==> config.mk <==
export PLATFORM = ihp-sg13g2
export DESIGN_NAME = nbj_redirect_unit
export DESIGN_NICKNAME = d
export VERILOG_FILES = /design/src/rtl/nbj_redirect_unit.sv
export SDC_FILE = /design/constraint.sdc
export NUM_CORES = 1
export LEC_CHECK = 0
export BUFFER_PORTS_ARGS = -buffer_cell sg13g2_buf_2
export CAP_MARGIN = 20
export CORE_MARGIN = 18
export CORE_UTILIZATION = 44
export CTS_CLUSTER_SIZE = 5
export DETAILED_ROUTE_END_ITERATION = 10
export GPL_TIMING_DRIVEN = 0
export PLACE_DENSITY = 0.63
export SYNTH_ARGS = -nofsm -noshare
export SYNTH_HDL_FRONTEND = slang
export SYNTH_SLANG_ARGS = --single-unit
==> constraint.sdc <==
create_clock -name clk -period 4.6 [get_ports clk]
set_clock_uncertainty 0.1 [all_clocks]
set_input_delay 0.69 -clock clk [delete_from_list [all_inputs] [get_ports clk]]
set_output_delay 0.69 -clock clk [all_outputs]
set_load 0.02 [all_outputs]
==> src/rtl/nbj_redirect_unit.sv <==
// Non-branch-jump redirect unit: queues front-end jump predictions, checks them in order
// against resolved targets, and issues a one-cycle correction plus flush on a mismatch.
// Optional statistics counters are enabled by defining NBJ_REDIRECT_STATS_EN.
module nbj_redirect_unit #(
    parameter int DEPTH = 8,
    parameter int PTR_W = 3
) (
    input  logic             clk,
    input  logic             rst,
    input  logic             i_pushValid,
    output logic             o_pushReady,
    input  logic [31:0]      i_pushPredPc_32,
    input  logic [2:0]       i_pushType_3,
    input  logic [2:0]       i_pushBtbIndex_3,
    input  logic             i_resolveValid,
    input  logic [31:0]      i_resolveTarget_32,
    output logic [31:0]      o_correctPc_32,
    output logic [2:0]       o_correctPcIndex_3,
    output logic             o_type,
`ifdef NBJ_REDIRECT_STATS_EN
    output logic [15:0]      o_resolveCount_16,
    output logic [15:0]      o_mispredictCount_16,
`endif
    output logic [PTR_W:0]   o_count_4,
    output logic             o_badTarget,
    output logic             o_underflow
);

    localparam logic [2:0] TYPE_JALR = 3'd3;

    // Entry layout: {pred_pc[31:0], type[2:0], btb_index[2:0]}
    logic [37:0]       mem [DEPTH];
    logic [PTR_W-1:0]  rd_ptr;
    logic [PTR_W-1:0]  wr_ptr;
    logic [PTR_W:0]    count;
    logic [PTR_W:0]    count_next;
    logic              redirect_q;

    logic [37:0]       head;
    logic [31:0]       head_pc;
    logic [2:0]        head_type;
    logic [2:0]        head_idx;
    logic              push_ready;
    logic              push_fire;
    logic              resolve_ok;
    logic              resolve_ignored;
    logic              mismatch;
    logic              pop;

    assign head      = mem[rd_ptr];
    assign head_pc   = head[37:6];
    assign head_type = head[5:3];
    assign head_idx  = head[2:0];

    // Push side: valid/ready handshake, a transfer happens when both are high on an edge.
    // A resolve never frees a slot for a push in the same cycle.
    always_comb begin
        push_ready      = (count != (PTR_W+1)'(DEPTH)) && !redirect_q;
        push_fire       = i_pushValid && push_ready;
        resolve_ok      = i_resolveValid && (count != '0) && !redirect_q;
        resolve_ignored = i_resolveValid && !resolve_ok;
        mismatch        = resolve_ok && (head_pc != i_resolveTarget_32);
        pop             = resolve_ok && !mismatch;
    end

    always_comb begin
        count_next = count;
        case ({push_fire, pop})
            2'b10:   count_next = count + (PTR_W+1)'(1);
            2'b01:   count_next = count - (PTR_W+1)'(1);
            default: count_next = count;
        endcase
    end

    assign o_pushReady = push_ready;
    assign o_count_4   = count;

    always_ff @(posedge clk) begin
        if (push_fire) begin
            mem[wr_ptr] <= {i_pushPredPc_32, i_pushType_3, i_pushBtbIndex_3};
        end
    end

    always_ff @(posedge clk) begin
        if (rst) begin
            rd_ptr     <= '0;
            wr_ptr     <= '0;
            count      <= '0;
            redirect_q <= 1'b0;
        end else if (mismatch) begin
            // Flush drops everything, including an entry pushed in this same cycle.
            rd_ptr     <= '0;
            wr_ptr     <= '0;
            count      <= '0;
            redirect_q <= 1'b1;
        end else begin
            if (push_fire) wr_ptr <= wr_ptr + PTR_W'(1);
            if (pop)       rd_ptr <= rd_ptr + PTR_W'(1);
            count      <= count_next;
            redirect_q <= 1'b0;
        end
    end

    // A zero target cannot be signalled (zero means "no correction"), so nothing is driven.
    always_ff @(posedge clk) begin
        if (rst) begin
            o_correctPc_32     <= '0;
            o_correctPcIndex_3 <= '0;
            o_type             <= 1'b0;
        end else if (mismatch && (i_resolveTarget_32 != '0)) begin
            o_correctPc_32     <= i_resolveTarget_32;
            o_correctPcIndex_3 <= head_idx;
            o_type             <= (head_type != TYPE_JALR);
        end else begin
            o_correctPc_32     <= '0;
            o_correctPcIndex_3 <= '0;
            o_type             <= 1'b0;
        end
    end

    always_ff @(posedge clk) begin
        if (rst) begin
            o_badTarget <= 1'b0;
            o_underflow <= 1'b0;
        end else begin
            if (mismatch && (i_resolveTarget_32 == '0)) o_badTarget <= 1'b1;
            if (resolve_ignored)                         o_underflow <= 1'b1;
        end
    end

`ifdef NBJ_REDIRECT_STATS_EN
    always_ff @(posedge clk) begin
        if (rst) begin
            o_resolveCount_16    <= '0;
            o_mispredictCount_16 <= '0;
        end else begin
            if (resolve_ok && (o_resolveCount_16 != 16'hFFFF))
                o_resolveCount_16 <= o_resolveCount_16 + 16'd1;
            if (mismatch && (o_mispredictCount_16 != 16'hFFFF))
                o_mispredictCount_16 <= o_mispredictCount_16 + 16'd1;
        end
    end
`endif

endmodule
==> results.yml, run 1 <==
sta:
  grt_setup_unrepaired: "no"
  max_freq_mhz: 238
  drv_fanout: 1
  period_minus_slack_ps: 4200
  finalHoldViolations: 0
  finalMaxSlewViolations: 0
  fin_crit_sh_pct: 91.4
  relSlewSlack_pct: 79.8
  worstMarginPinSlew_ps: 507
  final-setup-viol-count: 0
clock_network:
  cts_tree: "built"
  cts_buffers: 89
  cts_buffer_depth: 3
  root_buffer: "buf_8"
  cts-hold-fix-buffers: 0
  cts_setup_buffers: 0
  clkTransAtPathRegs_ps: 20
  cts_sinks: 356
  clkLatencyLatePin_ps: 400
  cts-htree-levels: 4
grt:
  grt_start_max_net_pins: 17
  grt_antenna_before_repair: 1
  grt_first_pass_wirelength_um: 89900
  grt_pass1_vias: 10700
  gr-total-overflow: 0
  grt_usage_pct: 9.29
drt:
  first_pass_iters: 4
  antenna_left: 0
  drtIter0Drc: 382
  wl_um: 62400
  via_count: 9734
  metal4_length_um: 1330
  via_per_inst: 5.69
  wl_metal2_um: 32800
  drc_errors: 0
  routedWlPerCell_um: 36.5
  wl_metal3_um: 28200
worst_setup_path:
  critical_path.max_stage_delay_ps: 360
  slowest_stage: "buf_1"
  crit_path_start_kind: "flop"
  end_kind: "flop"
  crit_required_ps: 4760
  crit_type: "reg2reg"
  path_max_fanout: 8
  arrival_ps: 4360
  crit_chain: "buf_16 -> buf_16 -> buf_2 -> buf_16 -> buf_2 -> buf_16 -> buf_1 -> mux2_1 -> xnor2_1 -> nand4_1 -> nor4_2 -> a21oi_2 -> buf_1 -> nand3b_1 -> buf_8 -> buf_1 -> buf_8 -> buf_1 -> nor2_1"
power_and_ir_drop:
  p_per_area_nw_per_um2: 277
  p_sw_mw: 1.79
  power.internal_mw: 8.76
  pwr-share-seq_pct: 49.7
  comb_power_share_pct: 10.2
  power.leakage_nw: 2110
  power_frac_clock_pct: 40.1
  swShare_pct: 17.0
  ir_drop_v: 0.00235
  power_mw: 10.6
placement:
  dpl_cell_area_um2: 33700
  hpwlAfterDp_um: 47600
  port_buffers: 78
  place_congestion: 0.494
die:
  tap_cells: 0
  die_x_um: 297
  io_pins: 117
  die_h_um: 297
  die-area_um2: 88200
  coreArea_um2: 67000
  std_cell_rows: 68
  initial_utilization_pct: 44.8
synthesis:
  ys_types: 29
  syn-cell-area_um2: 30000
  avgSynthCellArea_um2: 26.8
  ys_ff_latch: 356
  seq_area_frac_synth_pct: 58.2
  synth_warnings: 1
  synthCells: 1119
run_status:
  status: "finished, violations left"
  violations: "max-fanout violations"
cells_and_area:
  syn2layout_area_growth_pct: 27.1
  final_cell_mix: "390 x mux2_1, 356 x dfrbpq_1, 356 x tiehi, 109 x buf_2, 107 x buf_1"
  final_nets: 1777
  layout_commonest_cell: "mux2_1"
  n_antenna_cell: 0
  final_area_um2: 38100
  drive_above_1_share_pct: 13.9
min_path:
  worstHoldPathType: "reg2reg"
  hp-start: "o_underflow"
flow_run:
  cap_violations: 0
-- per-layer routing --
layer | global-route usage (%) | share of wire (%) | vias up
Metal3 | 15.4 | 45 | 112
Metal1 | - | - | 5146
Metal2 | 22.4 | 53 | 4474
Metal5 | 0 | 0.011 | -
Metal4 | 0.107 | 2.1 | 2
-- sequential cells by signal, summed over array words and instances (netlist names), named ones only --
signal and flops:
mem 304, o_correctPc_32 32, o_count_4 4, o_correctPcIndex_3 3
rd_ptr 3, wr_ptr 3, o_badTarget 1, o_type 1
o_underflow 1, redirect_q 1
-- synth_stat cells, drive strengths merged --
master / number / area share (%)
a21o: 2 / 0.085
a21oi: 9 / 0.29
and2: 1 / 0.030
buf: 106 / 4.6
dfrbpq: 356 / 58
inv: 41 / 0.74
mux2: 390 / 24
mux4: 55 / 7.0
nand2: 8 / 0.19
nand2b: 2 / 0.061
nand3: 5 / 0.15
nand3b: 8 / 0.34
nand4: 14 / 0.51
nor2: 53 / 1.3
nor2b: 5 / 0.15
nor3: 9 / 0.27
nor4: 10 / 0.44
o21ai: 4 / 0.12
or2: 1 / 0.030
or3: 1 / 0.042
tiehi: 1 / 0.024
xnor2: 37 / 1.8
xor2: 1 / 0.048
-- per-stage QoR --
step                      util, %  setup WS [ps]  hold slack, ps  std cells  TNS, ps
after global routing         56.9           44.3             211       1711        0
after detailed placement     50.3           -125             179       1612     -588
final                        56.9            397             179       1711        0
after floorplan                 -           2700             181       1474        0
after global placement       49.7           2030             174       1552        0
after CTS                    56.9           48.0             185       1711        0
-- cell families (layout without fill, tap and decap cells) --
logic type      after synthesis  count (layout)  synth area share (%)
simple gates                117             117                  3.50
buf+inv                     147             384                  5.39
xor+xnor                     38              38                  1.84
flops                       356             356                  58.2
compound gates               15              15                 0.496
other cells                   1             356                0.0242
mux                         445             445                  30.6
-- power groups by stage --
stage | combinational [mW] | clock [mW] | sequential (mW)
3_3_place_gp | 1.04 | 0 | 5.26
4_1_cts | 1.09 | 4.24 | 5.25
2_1_floorplan | 0.836 | 0 | 5.21
3_5_place_dp | 1.07 | 0 | 5.27
6_report | 1.08 | 4.23 | 5.24
5_1_grt | 1.17 | 4.39 | 5.29
-- final timing paths --
| kind | to | cells past startpoint | slack (ps) |
|---|---|---|---|
| setup / recovery | o_correctPc_32[16] | 19 | 400 |
| hold / removal | o_underflow | 2 | 180 |
| setup reg to reg | o_correctPc_32[16] | 19 | 400 |
| hold reg to reg | o_underflow | 2 | 180 |
-- worst max-delay path, delay by kind of cell, from the launching register on --
| kind | cells | cell delay (ps) |
|---|---|---|
| XOR/XNOR | 1 | 170 |
| AO/OA/AOI/OAI | 1 | 130 |
| AND/OR/NAND/NOR | 4 | 810 |
| multiplexers | 1 | 290 |
| buffers and inverters | 12 | 2320 |
| flip-flops | 1 | 210 |
-- final cells by class --
cell class	instances	area (um^2)
clock buffer	98	4400
buffer	106	1390
sequential	356	17400
timing repair buffer	138	1150
fill	3302	28900
tie	356	2580
multi-input combinational	615	10900
inverter	41	223
clock inverter	1	5.44
-- timing repair --
action | in CTS | in global routing
gates resized for setup | 1 | 2
endpoints found under the setup margin | 8 | 8
endpoints found under the hold margin | 0 | 0
No activity file was read; power rests on OpenSTA's default activity.
==> run 2, diff against run 1 <==
clock period = 4 ns   (was 4.6 ns; I/O delays follow)
==> results.yml, run 2 (synthesis gave the netlist of run 1 again) <==
cells_and_area:
  final_area_um2: 38100
  regMostFlops: "mem"
  multi_input_area_um2: 10900
  fill_cells: 3302
  fin_util_pct: 56.9
  layout.cells.non_filler: 1712
  ff_latch_area_um2: 17400
  layout_commonest_cell: "mux2_1"
  syn2layout_area_growth_pct: 27.2
  largest_register_ff_count: 304
  final_nets: 1777
  final_cell_mix: "390 x mux2_1, 356 x dfrbpq_1, 356 x tiehi, 114 x buf_2, 103 x buf_16"
  drive_above_1_share_pct: 14.2
worst_setup_path:
  crit_cells: 19
  critPathTopFamily: "buffers and inverters"
  crit_type: "reg2reg"
  path_max_fanout: 8
  crit_path_start_kind: "flop"
  critical_path.max_stage_delay_ps: 310
  worst_r2r_path_depth: 19
  end_kind: "flop"
  slowest_stage: "nor4_2"
  r2r_slack_ps: 300
  crit_required_ps: 4160
  rr_endpoint: "o_correctPc_32[0]"
  cp.buffers_inverters: 12
  crit_chain: "buf_16 -> buf_16 -> buf_2 -> buf_16 -> buf_2 -> buf_16 -> buf_2 -> mux2_1 -> xnor2_1 -> nand4_1 -> nor4_2 -> a21oi_2 -> buf_1 -> nand3b_1 -> buf_8 -> buf_2 -> buf_8 -> buf_1 -> nor2_1"
  arrival_ps: 3860
drt:
  wl_um: 62400
  metal4_length_um: 1050
  routedWlPerCell_um: 36.4
  highest_layer: "Metal4"
  via_per_inst: 5.68
  wl_metal2_um: 33100
  antenna_left: 0
  drc_errors: 0
  first_pass_iters: 4
  via_count: 9721
  wl_metal3_um: 28200
  drtIter0Drc: 384
sta:
  relSlewSlack_pct: 80.2
  fin_crit_sh_pct: 92.6
  finalMaxSlewViolations: 0
  final-setup-viol-count: 0
  period_minus_slack_ps: 3700
  whs_ps: 179
  max_freq_mhz: 270
  finalHoldViolations: 0
  grt_setup_unrepaired: "no"
  drv_fanout: 1
  worstMarginPinSlew_ps: 497
placement:
  port_buffers: 78
  hpwlAfterDp_um: 47600
  dp_cells: 1612
  dpl_cell_area_um2: 33700
  place_congestion: 0.494
run_status:
  status: "finished, violations left"
  violations: "max-fanout violations"
clock_network:
  clkTransAtPathRegs_ps: 20
  root_buffer: "buf_8"
  cts-hold-fix-buffers: 0
  cts_buffers: 89
  cts_tree: "built"
  cts_buffer_depth: 3
  cts-htree-levels: 4
  cts_sinks: 356
  clkLatencyLatePin_ps: 410
min_path:
  worstHoldPathType: "reg2reg"
  hp-start: "o_underflow"
  hold-path-cell-count: 2
  hold_end: "o_underflow"
die:
  coreArea_um2: 67000
  die-area_um2: 88200
  die_x_um: 297
  io_pins: 117
  tap_cells: 0
  initial_utilization_pct: 44.8
  std_cell_rows: 68
  die_h_um: 297
grt:
  grt_start_max_net_pins: 17
  gr-total-overflow: 0
  grt_pass1_vias: 10700
  grt_usage_pct: 9.29
  grt_first_pass_wirelength_um: 89900
  grt_antenna_before_repair: 1
power_and_ir_drop:
  power.leakage_nw: 2110
  power_mw: 12.1
  ir_drop_v: 0.00271
  p_per_area_nw_per_um2: 318
flow_run:
  cap_violations: 0
run 2: cell count changes in the layout (fill, tap and decap cells not counted), sizes merged:
cell	delta
antennanp	+1
run 2: repair_timing:
action / CTS / global route
resized for setup: 6 / 2
endpoints found under the setup margin: 35 / 16
endpoints found under the hold margin: 0 / 0
setup buffers: 0 / 0
run 2: how the worst max path moves through the flow:
| stage | end | slack (ps) |
|---|---|---|
| floorplan | o_count_4[3] | 2100 |
| global placement | o_correctPc_32[11] | 1430 |
| detailed placement | o_correctPc_32[16] | -730 |
| CTS | o_correctPc_32[0] | 130 |
| global route | o_correctPc_32[30] | 10 |
| finish | o_correctPc_32[0] | 300 |
run 2: cell type report:
cell class | instances | share of cell area, %
Sequential cell | 356 | 45.7
Multi-Input combinational cell | 615 | 28.6
Clock buffer | 98 | 11.5
Tie cell | 356 | 6.78
Buffer | 106 | 3.65
Timing Repair Buffer | 138 | 3.04
Inverter | 41 | 0.585
Clock inverter | 1 | 0.0143
Antenna cell | 1 | 0.0143
run 2: worst reg2reg max path, stage by stage (launching register included):
cell and delay, ps:
dfrbpq_1 210, buf_16 100, buf_16 70, buf_2 230, buf_16 150, buf_2 230
buf_16 140, buf_2 220, mux2_1 260, xnor2_1 160, nand4_1 250, nor4_2 310
a21oi_2 130, buf_1 170, nand3b_1 100, buf_8 90, buf_2 180, buf_8 130
buf_1 190, nor2_1 150
run 2: report_power, final:
group	internal, mW	switching, mW
clock network	3.51	1.35
registers	5.80	0.233
logic	0.764	0.478
total	10.1	2.07
run 2: metrics by stage:
step / setup slack, ps / TNS (ps)
3_3_place_gp: 1430 / 0
2_1_floorplan: 2100 / 0
5_1_grt: 11.5 / 0
4_1_cts: 127 / 0
6_report: 296 / 0
3_5_place_dp: -725 / -14760
run 2: metal layers:
layer / up-vias / global-route usage [%]
Metal1: 5147 / -
Metal2: 4470 / 22.4
Metal3: 104 / 15.4
Metal4: 0 / 0.107
Metal5: - / 0
==> run 3, diff against run 2 <==
CORE_UTILIZATION = 60   (was 44)
PLACE_DENSITY = 0.83   (was 0.63)
==> results.yml, run 3 (synthesis gave the netlist of run 1 again) <==
power_and_ir_drop:
  pwr-share-seq_pct: 49.8
  p_sw_mw: 2.09
  swShare_pct: 17.2
  comb_power_share_pct: 10.4
  power_mw: 12.2
  p_per_area_nw_per_um2: 319
  power_frac_clock_pct: 39.8
  power.leakage_nw: 1030
  power.internal_mw: 10.1
  ir_drop_v: 0.0172
grt:
  grt_pass1_vias: 11000
  grt_antenna_before_repair: 0
  grt_first_pass_wirelength_um: 91500
  grt_usage_pct: 12.1
  gr-total-overflow: 0
  grt_start_max_net_pins: 17
sta:
  relSlewSlack_pct: 81.3
  finalHoldViolations: 0
  grt_setup_unrepaired: "no"
  setup_ws_ps: 219
  max_freq_mhz: 264
  final-setup-viol-count: 0
  worstMarginPinSlew_ps: 470
  drv_fanout: 1
  period_minus_slack_ps: 3780
  finalMaxSlewViolations: 0
  fin_crit_sh_pct: 94.5
  whs_ps: 177
drt:
  antenna_left: 0
  via_count: 10100
  drc_errors: 0
  wl_um: 62800
  first_pass_iters: 4
  via_per_inst: 5.93
  drtIter0Drc: 581
  routedWlPerCell_um: 36.7
clock_network:
  cts_tree: "built"
  cts-htree-levels: 4
  cts_setup_buffers: 0
  cts-hold-fix-buffers: 0
  cts_buffers: 89
  clkTransAtPathRegs_ps: 20
  cts_sinks: 356
  root_buffer: "buf_8"
  cts_resized: 6
  clkLatencyLatePin_ps: 400
  cts_buffer_depth: 3
die:
  io_pins: 117
  tap_cells: 0
  initial_utilization_pct: 61.3
  std_cell_rows: 58
  coreArea_um2: 48900
  die_x_um: 260
  die-area_um2: 67400
  die_h_um: 260
placement:
  dpl_cell_area_um2: 33700
  place_congestion: 0.514
  hpwlAfterDp_um: 46200
  port_buffers: 78
  pre_cts_ws_ps: -501
worst_setup_path:
  critical_path.max_stage_delay_ps: 300
  path_max_fanout: 8
  end_kind: "flop"
  crit_type: "reg2reg"
  arrival_ps: 3950
  worst_r2r_path_depth: 19
  r2r_slack_ps: 220
  rr_endpoint: "o_correctPc_32[17]"
  crit_chain: "buf_16 -> buf_16 -> buf_2 -> buf_16 -> buf_2 -> buf_16 -> buf_2 -> mux2_1 -> xnor2_1 -> nand4_1 -> nor4_2 -> a21oi_2 -> buf_1 -> nand3b_1 -> buf_8 -> buf_1 -> buf_8 -> buf_2 -> nor2_1"
  crit_path_start_kind: "flop"
  crit_required_ps: 4170
  slowest_stage: "nor4_2"
min_path:
  hp-start: "o_underflow"
  hold_end: "o_underflow"
  worstHoldPathType: "reg2reg"
  hold-path-cell-count: 2
cells_and_area:
  fill_cells: 1685
  layout_commonest_cell: "mux2_1"
  final_nets: 1777
  n_antenna_cell: 0
  regMostFlops: "mem"
  syn2layout_area_growth_pct: 27.2
  drive_above_1_share_pct: 14.2
  final_cell_mix: "390 x mux2_1, 356 x dfrbpq_1, 356 x tiehi, 114 x buf_2, 103 x buf_16"
  fin_util_pct: 77.9
  largest_register_ff_count: 304
  final_area_um2: 38100
run_status:
  status: "finished, violations left"
  violations: "max-fanout violations"
flow_run:
  cap_violations: 0
[run 3: changes by cell type in the layout (fill, tap and decap cells not counted)]
cell / before / now
antennanp: 1 / 0
[run 3: area by class of cell]
type                       instances  area [um^2]  area share (%)
tie                              356         2580            6.78
inverter                          41          223           0.585
buffer                           106         1390            3.65
sequential                       356        17400            45.7
clock inverter                     1         5.44          0.0143
multi-input combinational        615        10900            28.6
timing repair buffer             138         1160            3.04
clock buffer                      98         4400            11.5
[run 3: through the flow]
step                std cells  TNS (ps)
floorplan                1474         0
global placement         1552         0
detailed placement       1612    -10370
CTS                      1711         0
global route             1711         0
finish                   1711         0
[run 3: per-layer routing]
| layer | part of all wire [%] | wire length, um | GRT usage (%) |
|---|---|---|---|
| Metal2 | 52 | 32900 | 30.2 |
| Metal3 | 43 | 27000 | 19.0 |
| Metal4 | 4.5 | 2810 | 0.617 |
| Metal5 | 0.25 | 155 | 0 |
[run 3: worst max path at each step]
stage / to / slack (ps) / depth (start not counted)
6_report: o_correctPc_32[17] / 220 / 19
5_1_grt: o_correctPc_32[17] / 4 / 19
4_1_cts: o_correctPc_32[24] / 100 / 17
3_5_place_dp: o_correctPc_32[13] / -500 / 19
3_3_place_gp: o_correctPc_32[16] / 1500 / 12
2_1_floorplan: o_count_4[3] / 2100 / 12
[run 3: power groups by stage]
stage	logic, mW	clock network (mW)	registers, mW
after CTS	1.25	4.84	6.05
after global placement	1.17	0	6.04
after detailed placement	1.23	0	6.08
final	1.26	4.84	6.06
after floorplan	0.961	0	5.99
after global routing	1.35	4.99	6.10
[run 3: worst max-delay path: cells and delay by family, from the launching register on]
| family | cells | cell delay, ps |
|---|---|---|
| XOR/XNOR | 1 | 180 |
| multiplexers | 1 | 250 |
| AO/OA/AOI/OAI | 1 | 130 |
| AND/OR/NAND/NOR | 4 | 790 |
| flip-flops | 1 | 210 |
| buffers and inverters | 12 | 1970 |
